<file path="config.mk">
export PLATFORM = ihp-sg13g2
export DESIGN_NAME = t_flop_bank
export DESIGN_NICKNAME = d
export VERILOG_FILES = /design/src/rtl/t_flop_bank.sv
export SDC_FILE = /design/constraint.sdc
export NUM_CORES = 1
export LEC_CHECK = 0
export BUFFER_PORTS_ARGS = -buffer_cell sg13g2_buf_2
export CORE_AREA = 20 20 83 86
export CTS_BUF_LIST = sg13g2_buf_4
export DETAILED_ROUTE_END_ITERATION = 8
export DIE_AREA = 0 0 103 106
export HOLD_SLACK_MARGIN = 0.12
export PLACE_DENSITY = 0.73
export SETUP_SLACK_MARGIN = 0.02
export SLEW_MARGIN = 30
export SYNTH_ARGS = -nofsm -noshare
export SYNTH_HDL_FRONTEND = slang
export SYNTH_SLANG_ARGS = --single-unit
</file>
<file path="constraint.sdc">
create_clock -name clk -period 0.8 [get_ports clk]
set_input_delay 0 -clock clk [delete_from_list [all_inputs] [get_ports clk]]
set_output_delay 0 -clock clk [all_outputs]
set_load 0.02 [all_outputs]
</file>
<file path="src/rtl/t_flop_bank.sv">
// Bank of WIDTH T flip-flops: independent toggle register (MODE 0) or cascaded
// up/down T-flop counter with terminal-count pulse and saturating wrap count (MODE 1).

module t_flop_lane #(
  parameter logic RST_BIT = 1'b0
) (
  input  logic clk,
  input  logic rst,
  input  logic load,
  input  logic load_bit,
  input  logic tog,
  output logic q,
  output logic toggled
);
  always_ff @(posedge clk or negedge rst) begin
    if (!rst) begin
      q       <= RST_BIT;
      toggled <= 1'b0;
    end else if (load) begin
      q       <= load_bit;
      toggled <= q ^ load_bit;
    end else begin
      q       <= q ^ tog;
      toggled <= tog;
    end
  end
endmodule

module t_flop_bank #(
  parameter int               WIDTH   = 8,
  parameter int               MODE    = 0,
  parameter logic [WIDTH-1:0] RST_VAL = '0,
  parameter int               WRAP_W  = 4
) (
  input  logic              clk,
  input  logic              rst,
  input  logic              en,
  input  logic              load,
  input  logic [WIDTH-1:0]  load_val,
  input  logic [WIDTH-1:0]  t,
  input  logic              up,
  output logic [WIDTH-1:0]  q,
  output logic [WIDTH-1:0]  toggled,
  output logic              tc,
  output logic [WRAP_W-1:0] wrap_cnt
);
  // Reset asserts immediately, releases two edges after rst rises.
  logic [1:0] rst_sync;
  logic       rst_i;

  always_ff @(posedge clk or negedge rst) begin
    if (!rst) rst_sync <= 2'b00;
    else      rst_sync <= {rst_sync[0], 1'b1};
  end
  assign rst_i = rst_sync[1];

  logic [WIDTH-1:0] tog;
  logic             wrap;

  generate
    if (MODE == 0) begin : g_indep
      logic unused_up;
      assign unused_up = up;
      // Select rather than AND so an undefined t is fully masked while idle.
      assign tog  = en ? t : '0;
      assign wrap = 1'b0;
    end else begin : g_cnt
      logic             cnt_en;
      logic             unused_t;
      logic [WIDTH-1:0] ones_below, zeros_below;

      assign unused_t = ^t[WIDTH-1:1];
      assign cnt_en   = en & t[0];
      assign ones_below[0]  = 1'b1;
      assign zeros_below[0] = 1'b1;
      for (genvar i = 1; i < WIDTH; i++) begin : g_chain
        assign ones_below[i]  = ones_below[i-1]  &  q[i-1];
        assign zeros_below[i] = zeros_below[i-1] & ~q[i-1];
      end
      assign tog  = cnt_en ? (up ? ones_below : zeros_below) : '0;
      assign wrap = cnt_en & ~load & (up ? (&q) : ~(|q));
    end
  endgenerate

  for (genvar i = 0; i < WIDTH; i++) begin : g_lane
    t_flop_lane #(.RST_BIT(RST_VAL[i])) u_lane (
      .clk      (clk),
      .rst      (rst_i),
      .load     (load),
      .load_bit (load_val[i]),
      .tog      (tog[i]),
      .q        (q[i]),
      .toggled  (toggled[i])
    );
  end

  always_ff @(posedge clk or negedge rst_i) begin
    if (!rst_i) begin
      tc       <= 1'b0;
      wrap_cnt <= '0;
    end else begin
      tc <= wrap;
      if (wrap && (wrap_cnt != '1)) wrap_cnt <= wrap_cnt + WRAP_W'(1);
    end
  end
endmodule

</file>
<file path="ihp-sg13g2_excerpts/config.mk">
# Some lines of ihp-sg13g2/config.mk
# A value set with ?= is a default, which the design's own settings replace.
export DONT_USE_CELLS += \
sg13g2_lgcp_1 \
sg13g2_sighold \
sg13g2_slgcp_1 \
sg13g2_dfrbp_2
export IO_PLACER_V ?= Metal2
export IO_PLACER_H ?= Metal3
export CORE_MARGIN ?= 17.5
export PLACE_DENSITY ?= 0.65
export MIN_ROUTING_LAYER    ?= Metal2
export MAX_ROUTING_LAYER    ?= Metal5
</file>
<file path="ihp-sg13g2_excerpts/tech.lef">
# Some lines of ihp-sg13g2/lef/sg13g2_tech.lef
LAYER Metal1
  TYPE ROUTING ;
  DIRECTION HORIZONTAL ;
  PITCH 0.42 ;
  WIDTH 0.16 ;
END Metal1
LAYER Metal2
  TYPE ROUTING ;
  DIRECTION VERTICAL ;
  PITCH 0.48 ;
  WIDTH 0.20 ;
END Metal2
LAYER Metal3
  TYPE ROUTING ;
  DIRECTION HORIZONTAL ;
  PITCH 0.42 ;
  WIDTH 0.20 ;
END Metal3
LAYER Metal4
  TYPE ROUTING ;
  DIRECTION VERTICAL ;
  PITCH 0.48 ;
  WIDTH 0.20 ;
END Metal4
LAYER Metal5
  TYPE ROUTING ;
  DIRECTION HORIZONTAL ;
  PITCH 0.42 ;
  WIDTH 0.20 ;
END Metal5
# Some lines of ihp-sg13g2/lef/sg13g2_stdcell.lef
SITE CoreSite
  CLASS CORE ;
  SIZE 0.48 BY 3.78 ;
END CoreSite
</file>
<file path="ihp-sg13g2_excerpts/setRC.tcl">
# Some lines of ihp-sg13g2/setRC.tcl
# Resistance in kohm and capacitance in pF, per um of wire. Final timing uses extracted values instead.
set_layer_rc -layer Metal2 -resistance 2.53519E-03 -capacitance 1.69121E-04
set_layer_rc -layer Metal3 -resistance 1.54329E-03 -capacitance 1.82832E-04
set_layer_rc -layer Metal4 -resistance 6.31424E-04 -capacitance 1.66454E-04
set_layer_rc -layer Metal5 -resistance 6.84051E-04 -capacitance 8.57431E-05
set_wire_rc -signal -resistance 2.07259E-03 -capacitance 1.73072E-04
set_wire_rc -clock -resistance 2.48603E-03 -capacitance 1.44812E-04
</file>
<file path="ihp-sg13g2_excerpts/cells.lib">
/* An excerpt, not the whole library; the values are those that the flow read. Cells: for some kinds
   of gate, the type with the most instances after synthesis (run 1). Some cells of the worst setup
   path after layout (run 1) are included. Delay tables are given for some arcs of that path. Other
   cells, attributes and tables are omitted. */
/* ihp-sg13g2/lib/sg13g2_stdcell_typ_1p20V_25C.lib */
library (sg13g2_stdcell_typ_1p20V_25C) {
  delay_model : table_lookup;
  capacitive_load_unit (1,pf);
  leakage_power_unit : "1pW";
  time_unit : "1ns";
  voltage_unit : "1V";
  nom_temperature : 25;
  nom_voltage : 1.2;
  operating_conditions (sg13g2_stdcell_typ_1p20V_25C) {
    process : 1;
    temperature : 25;
    voltage : 1.2;
  }
  lu_table_template (TIMING_DELAY_7x7ds1) {
    variable_1 : input_net_transition;
    variable_2 : total_output_net_capacitance;
  }
  cell (sg13g2_buf_1) {
    area : 7.2576;
    cell_leakage_power : 110.317;
    pin (X) {
      direction : "output";
      function : "A";
      max_capacitance : 0.3;
    }
    pin (A) {
      direction : "input";
      capacitance : 0.00226339;
      rise_capacitance : 0.00229273;
      fall_capacitance : 0.00223405;
    }
  }
  cell (sg13g2_dfrbpq_1) {
    area : 48.9888;
    cell_leakage_power : 510.516;
    pin (Q) {
      direction : "output";
      function : "IQ";
      max_capacitance : 0.3;
    }
    pin (CLK) {
      direction : "input";
      capacitance : 0.00276968;
      rise_capacitance : 0.00296935;
      fall_capacitance : 0.00253673;
    }
    pin (D) {
      direction : "input";
      capacitance : 0.00141962;
      rise_capacitance : 0.00140953;
      fall_capacitance : 0.00142972;
    }
    pin (RESET_B) {
      direction : "input";
      capacitance : 0.00508666;
      rise_capacitance : 0.00509659;
      fall_capacitance : 0.00507838;
    }
    ff (IQ,IQN) {
      clear : "RESET_B'";
      clocked_on : "CLK";
      next_state : "D";
    }
  }
  cell (sg13g2_dlygate4sd3_1) {
    area : 16.3296;
    pin (X) {
      direction : "output";
      function : "A";
      max_capacitance : 0.3;
      timing () {
        related_pin : "A";
        timing_sense : positive_unate;
        timing_type : combinational;
        cell_rise (TIMING_DELAY_7x7ds1) {
          index_1 ("0.0186, 0.0966, 0.174, 0.3294, 0.6408, 1.263, 2.5074");
          index_2 ("0.001, 0.0234, 0.039, 0.0648, 0.108, 0.18, 0.3");
          values ( \
            "0.345051, 0.422955, 0.467798, 0.540285, 0.660611, 0.859992, 1.19218", \
            "0.385669, 0.463611, 0.508373, 0.581009, 0.70106, 0.900757, 1.23277", \
            "0.415674, 0.493533, 0.53849, 0.610883, 0.731079, 0.930462, 1.26296", \
            "0.461351, 0.539393, 0.584227, 0.656789, 0.776793, 0.976513, 1.30874", \
            "0.528205, 0.60632, 0.651133, 0.723748, 0.843957, 1.04332, 1.37549", \
            "0.623385, 0.701443, 0.746487, 0.818748, 0.938895, 1.13876, 1.4709", \
            "0.743936, 0.822147, 0.867085, 0.939523, 1.05976, 1.25922, 1.59155" \
          );
        }
      }
    }
    pin (A) {
      direction : "input";
      capacitance : 0.00150175;
      rise_capacitance : 0.00148316;
      fall_capacitance : 0.00152035;
    }
  }
  cell (sg13g2_o21ai_1) {
    area : 9.072;
    pin (Y) {
      direction : "output";
      function : "!((A1+A2)*B1)";
      max_capacitance : 0.3;
      timing () {
        related_pin : "A2";
        timing_sense : negative_unate;
        timing_type : combinational;
        cell_rise (TIMING_DELAY_7x7ds1) {
          index_1 ("0.0186, 0.0966, 0.174, 0.3294, 0.6408, 1.263, 2.5074");
          index_2 ("0.001, 0.0234, 0.039, 0.0648, 0.108, 0.18, 0.3");
          values ( \
            "0.0584838, 0.216364, 0.323736, 0.501108, 0.797254, 1.29094, 2.11355", \
            "0.0878974, 0.251992, 0.359716, 0.537206, 0.834034, 1.32767, 2.1505", \
            "0.108542, 0.286795, 0.394957, 0.572486, 0.869307, 1.3633, 2.186", \
            "0.138326, 0.351492, 0.466028, 0.646014, 0.942668, 1.43697, 2.25916", \
            "0.182284, 0.454787, 0.590403, 0.787454, 1.09313, 1.58775, 2.4096", \
            "0.246029, 0.602823, 0.773941, 1.01491, 1.36082, 1.8818, 2.7062", \
            "0.341258, 0.812032, 1.03885, 1.34698, 1.78162, 2.39048, 3.28783" \
          );
        }
      }
    }
    pin (A1) {
      direction : "input";
      capacitance : 0.00337155;
      rise_capacitance : 0.00346418;
      fall_capacitance : 0.00327892;
    }
    pin (A2) {
      direction : "input";
      capacitance : 0.0033406;
      rise_capacitance : 0.00352754;
      fall_capacitance : 0.00315366;
    }
    pin (B1) {
      direction : "input";
      capacitance : 0.00320963;
      rise_capacitance : 0.00329962;
      fall_capacitance : 0.00311964;
    }
  }
  cell (sg13g2_xor2_1) {
    area : 14.5152;
    cell_leakage_power : 184.817;
    pin (X) {
      direction : "output";
      function : "(A^B)";
      max_capacitance : 0.3;
    }
    pin (A) {
      direction : "input";
      capacitance : 0.00574527;
      rise_capacitance : 0.00581365;
      fall_capacitance : 0.00567688;
    }
    pin (B) {
      direction : "input";
      capacitance : 0.00513561;
      rise_capacitance : 0.00521677;
      fall_capacitance : 0.00505445;
    }
  }
}
</file>
* After elaboration in Yosys (flattened, before gate mapping)
Index checks and enable logic that the tools add are counted.
Cells by class: multiplexer cells 17, bitwise operators 16
Operators by type and width (number):
- 2-to-1 mux 1 bit | 16
- XOR 1 bit | 16
- 2-to-1 mux 8 bit | 1
Storage, ports and cells: flip-flop bits (word level) 18, input port bits 21, output and inout bits 21, logic and storage cells 50

* Depth between registers and ports, before layout
Gate-level depths: netlist (run 1).
depth after elaboration 3, mapped depth 4, gate-level depth less buffers 3

* By module
Synthesis (run 1) repeated with hierarchy kept, for this count alone.
Second synthesis, totals: cells, all modules 81, area total of the unflattened synthesis 1498.7 µm²
Modules (own cells, without submodules):
- t_flop_lane | instances 8, cells an instance 8, area each 159.7 µm², sequential area each 98.0 µm²
- t_flop_bank | instances 1, cells an instance 17, area each 221.4 µm², sequential area each 98.0 µm²

* Least setup slack after synthesis (run 1)
Ideal clock, no wire load.
path kind register to register, start reg g_lane[0].u_lane.q, end reg g_lane[0].u_lane.toggled, setup time 0.127 ns, arrival time 0.381 ns, required time 0.673 ns, slack 0.292 ns, cell stages (with the launch flop) 4, buffers on the path 0, period minus slack after synthesis 0.508 ns, cells stage by stage dfrbpq_1 > xor2_1 > nand2_1 > o21ai_1
Between the ends: word-level cells in the longest chain between the ends 2
RTL lines:
- start: declaration | RTL line 12 | output logic q,
- start signal: assignment | RTL line 20 | q <= load_bit;
- start signal: assignment | RTL line 23 | q <= q ^ tog;
- XOR 1 bit | RTL line 21 | toggled <= q ^ load_bit;
- 2-to-1 mux 1 bit | RTL line 19 | end else if (load) begin
- end signal: assignment | RTL line 21
- end signal: assignment | RTL line 24 | toggled <= tog;
- end: declaration | RTL line 13 | output logic toggled
Every way passes these cells.

* Worst setup path after layout (run 1)
start in en, end reg g_lane[0].u_lane.q
Between the ends: word-level cells in the longest chain between the ends 3
RTL lines:
- start: declaration | RTL line 37 | input logic en,
- 2-to-1 mux 8 bit | RTL line 65 | assign tog = en ? t : '0;
- XOR 1 bit | RTL line 23
- 2-to-1 mux 1 bit | RTL line 19
Every way passes these cells.

* Use of the excerpt's cells after synthesis (run 1)
Instances and area:
- buf_1 | number 21, area of all instances 152.4 µm²
- dfrbpq_1 | number 18, area of all instances 881.8 µm²
- xor2_1 | number 16, area of all instances 232.2 µm²
- o21ai_1 | number 16, area of all instances 145.2 µm²
- types not in the excerpt (6) | number 30, area of all instances 303.0 µm²
- all cells | number 101, area of all instances 1714.6 µm²

* Slew, load and delay along the final worst setup path (run 1)
Loads are pin plus wire capacitance. Wire resistance can move a delay away from a plain table lookup.
Launch: path kind input to register, arrival at the input port 0.0000 ns
Arcs:
- dlygate4sd3_1 | arc A -> X, transitions rise -> rise, input wire delay 0.0000 ns, input transition 0.0001 ns, fanout 1, output load 0.0037 pF, arc delay 0.3449 ns, arrival at the output 0.3449 ns
- buf_2 | arc A -> X, transitions rise -> rise, input wire delay 0.0000 ns, input transition 0.0371 ns, fanout 8, output load 0.0593 pF, arc delay 0.1522 ns, arrival at the output 0.4971 ns
- nand2_2 | arc A -> Y, transitions rise -> fall, input wire delay 0.0011 ns, input transition 0.1272 ns, fanout 2, output load 0.0135 pF, arc delay 0.0889 ns, arrival at the output 0.5871 ns
- xor2_1 | arc B -> X, transitions fall -> fall, input wire delay 0.0002 ns, input transition 0.0670 ns, fanout 1, output load 0.0036 pF, arc delay 0.1076 ns, arrival at the output 0.6949 ns
- o21ai_1 | arc A2 -> Y, transitions fall -> rise, input wire delay 0.0000 ns, input transition 0.0498 ns, fanout 1, output load 0.0029 pF, arc delay 0.0839 ns, arrival at the output 0.7789 ns
At the end point: arrival time 0.7789 ns, required time 0.8552 ns, slack 0.0764 ns

==> results.txt, run 1 <==
----------------------------------------------------
[Clocking]
  Deepest clock path buffer count ... 2
  Clock sink total ... 18
  Clock transition at the registers of the reported paths ... about 0.04 ns
  H-tree levels ... 2
  Clk Latency, worst-skew pair ... between 0.15 and 0.2 ns
  CTS tree ... done
  Hold-fix buffers, CTS ... 19
  Post-CTS setup repair buffer count ... 0
  CTS root buffer ... sg13g2_buf_4
  Cts bufs inserted ... 5
  Number of cells upsized or downsized after cts ... 0

[STA]
  Total count of hold-check failures in the final report ... 0
  Relative slew margins ... 0.914
  Part of the cycle the worst path needs ... 0.905
  Final setup slack of the worst path ... 0.0764 ns
  Crit path time final ... a little over 0.7 ns
  Pins over their fanout limit ... 0
  Final Slew Violations ... 0
  Transition time of the tightest slew-check pin ... about 0.22 ns
  Setup_tns ... 0 ns
  Clock tree skew after final layout ... around 0.0023 ns
  Achievable frequency ... about 1.4 GHz
  Final-report setup violation count ... 0
  Setup repair after global routing missed its margin ... no

[Floorplanning]
  X dimension of the die ... between 100 and 150 um
  Initial Utilization ... 0.454
  I/O Pins ... between 40 and 50
  Row Count ... 16
  Overall die area ... 10900 um^2
  TAP cells ... 0
  Core Area ... between 3000 and 4000 um^2
  Die Height ... 106 um

[Detailed routing]
  Count of antenna-violating nets left after detailed routing ... 0
  DRC errors left ... 0
  Routed wire length per instance ... between 20 and 25 um
  Total detailed-routing wirelength ... about 3.3 mm
  Total number of vias ... 711
  Iteration-0 DRC count of the detailed router ... a little under 50
  Count of TritonRoute iterations in the first routing pass ... 4
  Vias/cell ... 4.77

[Power and ir drop]
  Areal power density over the cells ... between 900 and 1000 nW/um^2
  Leakage power ... around 0.11 uW
  Largest voltage drop on the vdd net ... ~7 mV

[Worst setup path]
  Crit-path max cell delay ... 0.34 ns
  Critical path endpoint category ... register
  Worst Path Required ... between 0.8 and 0.9 ns
  Arr. time, crit path ... around 0.8 ns
  Start-to-end type of the worst setup path ... input port to register
  Type of origin of the critical path ... input port
  Endpoint of the worst-slack reg-to-reg timing path ... g_lane[4].u_lane.toggled
  Sequence of cells on the critical path ... dlygate4sd3_1 > buf_2 > nand2_2 > xor2_1 > o21ai_1
  CP max FO ... 8
  Standard cell with the maximum stage delay on the critical path ... sg13g2_dlygate4sd3_1
  Register-to-Register Path Depth ... 3
  Worst reg2reg path startpoint ... g_lane[4].u_lane.q
  Internal reg-to-reg setup slack ... between 0.2 and 0.25 ns

[Global routing]
  First-pass GRT wire length ... about 5.0 mm
  Global Route Metal3 Usage ... 0.0612
  Pin count of the biggest net entering global routing ... 9
  GRT Metal2 Usage ... 0.129
  Initial antenna violation count ... 0
  Most heavily used metal layer in global routing ... Metal2
  Number of global-route vias before repair ... ~720
  Overall track demand over capacity in global routing ... 0.0449
  Final global-route overflow total ... 0
  Metal4 Usage GRT ... 0

[Place]
  Quantity of I/O buffers inserted on ports ... 35
  Placer's final routability congestion estimate ... between 0.5 and 0.6
  Pre-CTS setup slack ... ~0.20 ns
  Placed Area ... roughly 1900 um^2
  Final HPWL from detailed placement ... 2.57 mm

[Run status]
  Outcome ... completed

[Synth]
  Syn_area_per_cell ... 17.0 um^2
  Synth warnings ... 1
  Post-Syn Instances ... ~100
  Number of different library cells in the post-synthesis netlist ... 10
  Post-synthesis cell area ... 1710 um^2
  Sequential element share of the synthesized area ... 0.514
  Number of synthesized register bits ... 18

[Min path]
  Worst hold stages ... 0
  Worst min-delay path endpoint ... rst_sync[1]
  Hold wc startpoint ... rst_sync[0]
  Class of the tightest hold or removal check ... register to register

[Cells and area]
  Final Instance Area ... approximately 2300 um^2
  Antenna cell count ... 0
  Post-synthesis to final-layout area growth ... 32.8%
  Final Net Count ... 170
  Fraction of final layout cells sized beyond drive strength 1 ... 0.329

[Flow run]
  Max capacitance violation total ... 0

----------------------------------------------------
[metal layers]
layer / wire, um / part of all wire / vias up
Metal2: 1950 / 0.59 / 304
Metal4: 16 / 0.0048 / 0
Metal3: 1360 / 0.41 / 6
Metal1: - / - / 401
Metal5: 0 / 0 / -
[kinds of logic after synthesis]
logic type	share of synthesized area
DFF	0.514
xor gates and xnor gates	0.135
AOI/OAI and AO/OA	0.0847
other	0.00847
and+or+nand+nor	0.119
buffers and inverters	0.139
[worst max path at each step]
stage | endpoint | start | cells after the start
final | g_lane[0].u_lane.q | en | 5
after global routing | g_lane[1].u_lane.q | en | 5
after CTS | g_lane[0].u_lane.q | en | 5
after detailed placement | g_lane[4].u_lane.toggled | g_lane[4].u_lane.q | 3
after global placement | g_lane[7].u_lane.q | rst_sync[1] | 1
after floorplan | g_lane[0].u_lane.q | rst_sync[1] | 0
[flip-flops by register name (all words and copies together) (netlist names)]
signal,cells
g_lane.u_lane.q,8
g_lane.u_lane.toggled,8
rst_sync,2
[cells in the mapped netlist]
cell	number	area [um^2]
sg13g2_buf_8	3	70.8
sg13g2_dfrbpq_1	18	882
sg13g2_buf_4	1	14.5
sg13g2_tiehi	1	7.26
sg13g2_buf_1	21	152
sg13g2_nand2_1	16	116
sg13g2_nand2_2	8	87.1
sg13g2_o21ai_1	16	145
sg13g2_tielo	1	7.26
sg13g2_xor2_1	16	232
[layout by cell type, fill, tap and decap left out, drive strengths merged]
cell type and count:
tiehi 1, dfrbpq 18, nand2 24, buf 48
inv 2, o21ai 16, tielo 5, dlygate4sd3 19
xor2 16
[cell type report]
class                   count  area (um^2)
clock buffers               5         72.6
clock inverters             2         10.9
fillers                   202         1500
multi-input cells          56          581
flip-flops and latches     18          882
tie cells                   6         43.5
repair buffers             62          688
[metrics by stage]
stage | hold slack [ns] | cells | utilization | total power (uW)
final | 0.197 | 149 | 0.603 | 2190
after global routing | 0.207 | 149 | 0.603 | 2280
after CTS | 0.199 | 149 | 0.603 | 2210
after detailed placement | 0.175 | 123 | 0.499 | 1710
after global placement | 0.170 | 123 | 0.499 | 1700
after floorplan | 0.0956 | 105 | - | 1620
[power breakdown]
part           internal [uW]  switching (uW)
combinational            197             196
sequential              1320            40.9
clock                    237             195
total                   1760             431
[worst max-delay path, delay by kind of cell]
kind / cells / cell delay, ns
AO/OA/AOI/OAI: 1 / 0.08
XOR/XNOR: 1 / 0.11
buffers and inverters: 2 / 0.49
AND/OR/NAND/NOR: 1 / 0.09
Power figures use the tool's default switching activity.
==> inputs of run 2 (changes only) <==
--- a/config.mk
+++ b/config.mk
@@ -6,12 +6,14 @@
 export NUM_CORES = 1
 export LEC_CHECK = 0
 export BUFFER_PORTS_ARGS = -buffer_cell sg13g2_buf_2
-export CORE_AREA = 20 20 83 86
+export CELL_PAD_IN_SITES_DETAIL_PLACEMENT = 1
+export CELL_PAD_IN_SITES_GLOBAL_PLACEMENT = 1
+export CORE_MARGIN = 20
+export CORE_UTILIZATION = 39
 export CTS_BUF_LIST = sg13g2_buf_4
 export DETAILED_ROUTE_END_ITERATION = 8
-export DIE_AREA = 0 0 103 106
 export HOLD_SLACK_MARGIN = 0.12
-export PLACE_DENSITY = 0.73
+export PLACE_DENSITY_LB_ADDON = 0.1
 export SETUP_SLACK_MARGIN = 0.02
 export SLEW_MARGIN = 30
 export SYNTH_ARGS = -nofsm -noshare
==> constraint.sdc (replaced) <==
create_clock -name clk -period 0.8 [get_ports clk]
set_input_delay 0.08 -clock clk [delete_from_list [all_inputs] [get_ports clk]]
set_output_delay 0.08 -clock clk [all_outputs]
set_load 0.02 [all_outputs]
==> run 2 against run 1 <==
Non-clock buffer count shrank 2; highest routed layer is now Metal3; maximum frequency increased by 0.81%; critical path depth did not move.
==> results.txt, run 2 (synthesis gave the netlist of run 1 again) <==
----------------------------------------------------
[Run status]
  Outcome ... completed

[Floorplanning]
  Overall die area ... 11300 um^2 (+3.5%)
  Row Count ... 16 (unchanged)
  TAP cells ... 0 (unchanged)
  Core Area ... 3980 um^2 (+5.4%)
  Die Height ... 106 um (+0.29%)
  I/O Pins ... 42 (unchanged)
  X dimension of the die ... 106 um (+3.2%)
  Initial Utilization ... 0.431 (-0.0232)

[Global routing]
  Initial antenna violation count ... 0 (unchanged)
  First-pass GRT wire length ... 5.49 mm (+10%)
  Pin count of the biggest net entering global routing ... 9 (unchanged)
  Final global-route overflow total ... 0 (unchanged)
  Overall track demand over capacity in global routing ... 0.0481 (+0.00321)
  Number of global-route vias before repair ... 786 (+8.6%)

[Detailed routing]
  Count of antenna-violating nets left after detailed routing ... 0 (unchanged)
  Routed wire length per instance ... 24.7 um (+11%)
  Iteration-0 DRC count of the detailed router ... 32 (-35%)
  Total number of vias ... 715 (+0.56%)
  Count of TritonRoute iterations in the first routing pass ... 4 (unchanged)
  Vias/cell ... 4.86 (+1.9%)
  Total detailed-routing wirelength ... 3.64 mm (+9.4%)
  Routed length on Metal2 ... 2.11 mm (+8.2%)
  Routed length on Metal4 ... 0 um (-100%)
  Routed length on Metal3 ... 1.53 mm (+13%)
  DRC errors left ... 0 (unchanged)

[Place]
  Final HPWL from detailed placement ... 2.74 mm (+6.3%)
  Quantity of I/O buffers inserted on ports ... 35 (unchanged)
  Placer's final routability congestion estimate ... 0.527 (+4.0%)
  Total placed cells including tap cells ... 122 (-0.81%)

[Power and ir drop]
  Areal power density over the cells ... 965 nW/um^2 (+0.35%)
  Leakage power ... 0.110 uW (-0.48%)
  Switching power total ... 443 uW (+2.7%)
  Power share of the sequential group ... 0.620 (-0.004)
  Share of total power in the clock network ... 0.200 (+0.003)
  Portion of total power attributed to combinational logic ... 0.180 (about the same)
  Internal Dissipation ... 1760 uW (+0.26%)
  Sw Ratio ... 0.201 (+0.00388)
  Largest voltage drop on the vdd net ... 43.7 mV (+530%)

[Clocking]
  CTS tree ... done
  H-tree levels ... 2 (unchanged)
  CTS root buffer ... sg13g2_buf_4
  Deepest clock path buffer count ... 2 (unchanged)
  Number of cells upsized or downsized after cts ... 0 (unchanged)
  Clk Latency, worst-skew pair ... 0.19 ns (about the same)
  Clock transition at the registers of the reported paths ... 0.04 ns (about the same)
  Clock sink total ... 18 (unchanged)
  Cts bufs inserted ... 5 (unchanged)

[STA]
  Final Slew Violations ... 0 (unchanged)
  Total count of hold-check failures in the final report ... 0 (unchanged)
  Part of the cycle the worst path needs ... 0.897 (-0.00730)
  Transition time of the tightest slew-check pin ... 0.209 ns (-0.00643 ns)
  Setup repair after global routing missed its margin ... no
  Achievable frequency ... 1.39 GHz (+0.81%)
  Pins over their fanout limit ... 0 (unchanged)
  Setup_tns ... 0 ns (unchanged)
  Clock tree skew after final layout ... 0.00576 ns (+0.00347 ns)
  Crit path time final ... 0.718 ns (-0.00584 ns)
  Final-report setup violation count ... 0 (unchanged)
  Relative slew margins ... 0.917 (+0.00256)

[Min path]
  Hold wc startpoint ... load
  Worst hold stages ... 3 (+3)
  Worst min-delay path endpoint ... g_lane[3].u_lane.q
  Class of the tightest hold or removal check ... input port to register

[Worst setup path]
  Register-to-Register Path Depth ... 1 (-2)
  Standard cell with the maximum stage delay on the critical path ... sg13g2_dlygate4sd3_1
  Endpoint of the worst-slack reg-to-reg timing path ... g_lane[0].u_lane.toggled
  Arr. time, crit path ... 0.77 ns (about the same)
  Worst Path Required ... 0.86 ns (about the same)
  Type of origin of the critical path ... input port
  Internal reg-to-reg setup slack ... 0.20 ns (about the same)
  Crit-path max cell delay ... 0.35 ns (about the same)
  Worst reg2reg path startpoint ... rst_sync[1]
  Setup crit start ... t[5]
  CP max FO ... 2 (-6)
  Start-to-end type of the worst setup path ... input port to register
  Critical path endpoint category ... register
  Sequence of cells on the critical path ... dlygate4sd3_1 > buf_2 > nand2_2 > xor2_1 > o21ai_1

[Cells and area]
  Number of non-filler instances in the completed layout ... 147 (-1.3%)
  Antenna cell count ... 0 (unchanged)
  Regs by FF count ... g_lane.u_lane.q (8), g_lane.u_lane.toggled (8), rst_sync (2)
  Commonest non-fill, non-tap cells in the layout ... sg13g2_buf_2, sg13g2_dfrbpq_1, sg13g2_dlygate4sd3_1
  Fraction of final layout cells sized beyond drive strength 1 ... 0.347 (+0.0181)
  Post-synthesis to final-layout area growth ... 33.3%
  Number of fillers in the final layout ... 261 (+29%)
  Final Net Count ... 168 (-1.2%)
  Most common library cell in the layout ignoring fill and taps ... sg13g2_buf_2

[Flow run]
  Max capacitance violation total ... 0 (unchanged)

----------------------------------------------------
run 2: changes by cell type in the layout (fill, tap and decap cells not counted):
cell,before,now
sg13g2_buf_8,0,2
sg13g2_buf_1,7,4
sg13g2_dlygate4sd3_1,19,18
run 2: timing repair:
item,in CTS,in global routing
hold endpoints to repair,18,0
hold buffers,18,0
setup buffers,0,0
run 2: power by group through the flow:
stage,sequential [uW],combinational [uW],clock [uW]
5_1_grt,1370,432,493
4_1_cts,1370,400,456
6_report,1370,397,442
2_1_floorplan,1370,245,0
3_5_place_dp,1380,345,0
3_3_place_gp,1380,333,0
run 2: cell type report:
type                       instances  area [um^2]  area share
clock buffer                       5         72.6      0.0317
timing repair buffer              60          697       0.305
sequential                        18          882       0.386
clock inverter                     2         10.9     0.00476
multi-input combinational         56          581       0.254
tie                                6         43.5      0.0190
run 2: worst max-delay path by stage:
stage	to
6_report	g_lane[5].u_lane.q
5_1_grt	g_lane[1].u_lane.q
2_1_floorplan	g_lane[0].u_lane.q
3_3_place_gp	g_lane[1].u_lane.q
4_1_cts	g_lane[1].u_lane.q
3_5_place_dp	g_lane[3].u_lane.q
run 2: metrics by stage:
step / utilization / hold slack (ns) / setup WS (ns) / total power, uW / instance area [um^2]
floorplan: - / 0.176 / 0.206 / 1620 / 1740
global placement: 0.480 / 0.187 / 0.165 / 1710 / 1910
detailed placement: 0.480 / 0.190 / 0.155 / 1730 / 1910
CTS: 0.575 / 0.152 / 0.0877 / 2230 / 2290
global route: 0.575 / 0.174 / 0.0368 / 2300 / 2290
finish: 0.575 / 0.162 / 0.0822 / 2210 / 2290
run 2: worst max-delay path: cells and delay by family:
family	cells	cell delay (ns)
buf+inv	2	0.43
xor+xnor	1	0.11
compound gates	1	0.08
simple gates	1	0.07
run 2: layer usage:
metal | track usage | up-vias | share of wire
Metal4 | 0 | 0 | 0
Metal2 | 0.128 | 318 | 0.58
Metal5 | 0 | - | 0
Metal3 | 0.0718 | 0 | 0.42
Metal1 | - | 397 | -
==> inputs of run 3 (changes only) <==
--- a/config.mk
+++ b/config.mk
@@ -9,13 +9,13 @@
 export CELL_PAD_IN_SITES_DETAIL_PLACEMENT = 1
 export CELL_PAD_IN_SITES_GLOBAL_PLACEMENT = 1
 export CORE_MARGIN = 20
-export CORE_UTILIZATION = 39
+export CORE_UTILIZATION = 37
 export CTS_BUF_LIST = sg13g2_buf_4
 export DETAILED_ROUTE_END_ITERATION = 8
-export HOLD_SLACK_MARGIN = 0.12
 export PLACE_DENSITY_LB_ADDON = 0.1
-export SETUP_SLACK_MARGIN = 0.02
+export SETUP_SLACK_MARGIN = 0.4
 export SLEW_MARGIN = 30
 export SYNTH_ARGS = -nofsm -noshare
 export SYNTH_HDL_FRONTEND = slang
+export SYNTH_HIERARCHICAL = 1
 export SYNTH_SLANG_ARGS = --single-unit
==> run 3 against run 2 <==
Maximum frequency grew 27%; flip-flop and latch count did not move; die area decreased by 4.9%; first-iteration DRC count down 44%; setup slack gained 0.15 ns; worst hold slack got worse by 0.093 ns; area after synthesis fell by 13%; routed wire length decreased by 1.5%; sequential power barely moved.
==> results.txt, run 3 <==
----------------------------------------------------
[Run status]
  Outcome ... completed

[Floorplanning]
  Initial Utilization ... 0.391 (-0.0400)
  TAP cells ... 0 (unchanged)
  I/O Pins ... 42 (unchanged)
  Die Height ... 104 um (-2.5%)
  Row Count ... 16 (unchanged)
  Core Area ... 3830 um^2 (-3.6%)
  Overall die area ... 10700 um^2 (-4.9%)
  X dimension of the die ... 104 um (-2.5%)

[Place]
  Placed Area ... 1880 um^2 (-1.6%)
  Final HPWL from detailed placement ... 2.74 mm (+0.16%)
  Quantity of I/O buffers inserted on ports ... 35 (unchanged)
  Placer's final routability congestion estimate ... 0.516 (-2.1%)

[Synth]
  Most common cell in the netlist ... sg13g2_dfrbpq_1
  Number of synthesized register bits ... 18 (unchanged)
  Post-Syn Instances ... 81 (-20%)
  Leading cell types by total area after synthesis ... sg13g2_dfrbpq_1, sg13g2_xnor2_1, sg13g2_a21oi_1, sg13g2_and2_1, sg13g2_o21ai_1
  Syn_area_per_cell ... 18.5 um^2 (+9.0%)
  Leading cell types by count after synthesis ... sg13g2_dfrbpq_1, sg13g2_xnor2_1
  Post-synth top flop ... sg13g2_dfrbpq_1
  Synth warnings ... 11 (+10)
  Number of different library cells in the post-synthesis netlist ... 10 (unchanged)
  Sequential element share of the synthesized area ... 0.588 (+0.0741)
  Area share of the largest cell type after synthesis ... 0.588 (+0.0741)
  Biggest area consumer among synthesized cells ... sg13g2_dfrbpq_1
  Post-synthesis cell area ... 1500 um^2 (-13%)

[Worst setup path]
  Type of origin of the critical path ... register
  Critical path endpoint category ... output port
  Dominant delay contributor by cell family on the critical path ... flip-flops
  Worst reg2reg path startpoint ... g_lane[5].u_lane/q
  Standard cell with the maximum stage delay on the critical path ... sg13g2_dfrbpq_2
  Setup crit start ... g_lane[7].u_lane/q
  CP max FO ... 3 (+1)
  Start-to-end type of the worst setup path ... register to output port
  Worst path bufs/invs ... 1 (-1)
  Arr. time, crit path ... 0.48 ns (-0.29 ns)
  Sequence of cells on the critical path ... buf_8
  Worst Path Required ... 0.72 ns (-0.14 ns)
  Crit-path max cell delay ... 0.22 ns (-0.13 ns)

[Clocking]
  Clk Latency, worst-skew pair ... 0.18 ns (about the same)
  Clock transition at the registers of the reported paths ... 0.04 ns (about the same)
  CTS tree ... done
  Deepest clock path buffer count ... 2 (unchanged)
  Clock sink total ... 18 (unchanged)
  H-tree levels ... 2 (unchanged)
  Cts bufs inserted ... 5 (unchanged)
  CTS root buffer ... sg13g2_buf_4
  Hold-fix buffers, CTS ... 0 (-18)

[STA]
  Pins over their fanout limit ... 0 (unchanged)
  Achievable frequency ... 1.77 GHz (+27%)
  Final Slew Violations ... 0 (unchanged)
  Setup repair after global routing missed its margin ... yes
  Crit path time final ... 0.565 ns (-0.153 ns)
  Final-report setup violation count ... 0 (unchanged)
  Worst hold-check slack ... 0.0689 ns (-0.0929 ns)
  Setup_tns ... 0 ns (unchanged)
  Part of the cycle the worst path needs ... 0.706 (-0.191)
  Transition time of the tightest slew-check pin ... 0.162 ns (-0.0472 ns)
  Relative slew margins ... 0.936 (+0.0188)
  Total count of hold-check failures in the final report ... 0 (unchanged)
  Clock tree skew after final layout ... 0.00528 ns (-0.000474 ns)

[Global routing]
  GRT Metal2 Usage ... 0.141 (+0.0132)
  Overall track demand over capacity in global routing ... 0.0495 (+0.00141)
  Initial antenna violation count ... 0 (unchanged)
  Metal4 Usage GRT ... 0 (unchanged)
  Final global-route overflow total ... 0 (unchanged)
  First-pass GRT wire length ... 5.49 mm (+0.13%)
  Global Route Metal3 Usage ... 0.0672 (-0.00453)
  Pin count of the biggest net entering global routing ... 9 (unchanged)
  Most heavily used metal layer in global routing ... Metal2
  Number of global-route vias before repair ... 745 (-5.2%)

[Cells and area]
  Antenna cell count ... 0 (unchanged)
  Area taken by flip-flops and latches ... 909 um^2 (+3.1%)
  Fraction of final layout cells sized beyond drive strength 1 ... 0.452 (+0.105)
  Regs by FF count ... g_lane.u_lane/q (8), g_lane.u_lane/toggled (8), rst_sync (2)
  Final Instance Area ... 2340 um^2 (+2.3%)
  Commonest non-fill, non-tap cells in the layout ... sg13g2_buf_2, sg13g2_buf_8, sg13g2_xnor2_1, sg13g2_dfrbpq_2
  Post-synthesis to final-layout area growth ... 56.1%
  Footprint of the multi-input gates ... 572 um^2 (-1.6%)
  Final Net Count ... 155 (-7.7%)
  Number of fillers in the final layout ... 240 (-8.0%)
  Most common library cell in the layout ignoring fill and taps ... sg13g2_buf_2

[Detailed routing]
  Vias/cell ... 4.95 (+1.7%)
  Routed length on Metal2 ... 2.27 mm (+7.4%)
  Routed length on Metal4 ... 47 um (+47 um)
  Routed length on Metal3 ... 1.27 mm (-17%)
  Count of antenna-violating nets left after detailed routing ... 0 (unchanged)
  Total number of vias ... 668 (-6.6%)
  Iteration-0 DRC count of the detailed router ... 18 (-44%)
  Count of TritonRoute iterations in the first routing pass ... 4 (unchanged)
  DRC errors left ... 0 (unchanged)
  Routed wire length per instance ... 26.5 um (+7.2%)
  Total detailed-routing wirelength ... 3.58 mm (-1.5%)

[Min path]
  Class of the tightest hold or removal check ... input port to asynchronous set/reset pin

[Power and ir drop]
  Largest voltage drop on the vdd net ... 5.43 mV (-88%)
  Areal power density over the cells ... 992 nW/um^2 (+2.9%)
  Leakage power ... 0.105 uW (-5.0%)

[Flow run]
  Max capacitance violation total ... 0 (unchanged)

----------------------------------------------------
-- run 3: cell count changes after synthesis --
cell,delta
sg13g2_buf_1,-16
sg13g2_xnor2_1,+16
sg13g2_xor2_1,-16
sg13g2_a21oi_1,+8
sg13g2_and2_1,+8
sg13g2_nand2_1,-8
sg13g2_nand2_2,-8
sg13g2_nor2_1,+8
sg13g2_o21ai_1,-8
sg13g2_buf_8,-3
sg13g2_buf_4,-1
-- run 3: per-stage QoR --
stage                     worst slack [ns]  power (uW)  std cells  utilization
after floorplan                      0.308        1550         85            -
after global placement               0.192        1680        122        0.490
after detailed placement             0.167        1700        122        0.490
after CTS                            0.228        2270        135        0.575
after global routing                 0.199        2410        135        0.610
final                                0.235        2320        135        0.610
-- run 3: kinds of logic (layout without fill, tap and decap cells) --
| group | after synthesis | count (layout) | share of synthesized area |
|---|---|---|---|
| other cells | 2 | 6 | 0.00969 |
| compound gates | 16 | 16 | 0.0969 |
| buf+inv | 5 | 55 | 0.0242 |
| simple gates | 24 | 24 | 0.126 |
| xor+xnor | 16 | 16 | 0.155 |
| flops | 18 | 18 | 0.588 |
-- run 3: final timing paths --
path / end / slack [ns] / cells past startpoint
worst min-delay path: rst_sync[1] / 0.07 / 1
worst max-delay path: q[7] / 0.24 / 1
min in group clk: g_lane[6].u_lane/q / 0.07 / 3
worst min register to register: rst_sync[1] / 0.21 / 0
max in group asynchronous: g_lane[4].u_lane/q / 0.26 / 2
worst max register to register: g_lane[5].u_lane/toggled / 0.25 / 3
-- run 3: layout make-up --
type,instances,share of cell area
clock inverter,3,0.00698
sequential,18,0.389
tie,6,0.0186
clock buffer,5,0.0310
timing repair buffer,47,0.310
multi-input combinational,56,0.244
-- run 3: power by group --
part	switching (uW)	total (uW)	internal, uW
Clock	208	449	241
Sequential	59.6	1400	1340
Combinational	186	474	288
Total	453	2320	1870
-- run 3: layer usage --
layer,share of wire,vias to the layer above
Metal1,-,373
Metal2,0.63,291
Metal3,0.35,4
Metal4,0.013,0
Metal5,0,-
-- run 3: repair_timing --
item	4_1_cts	5_1_grt
setup buffers	5	0
gates resized for setup	20	13
hold endpoints to repair	0	0
setup endpoints to repair	48	48
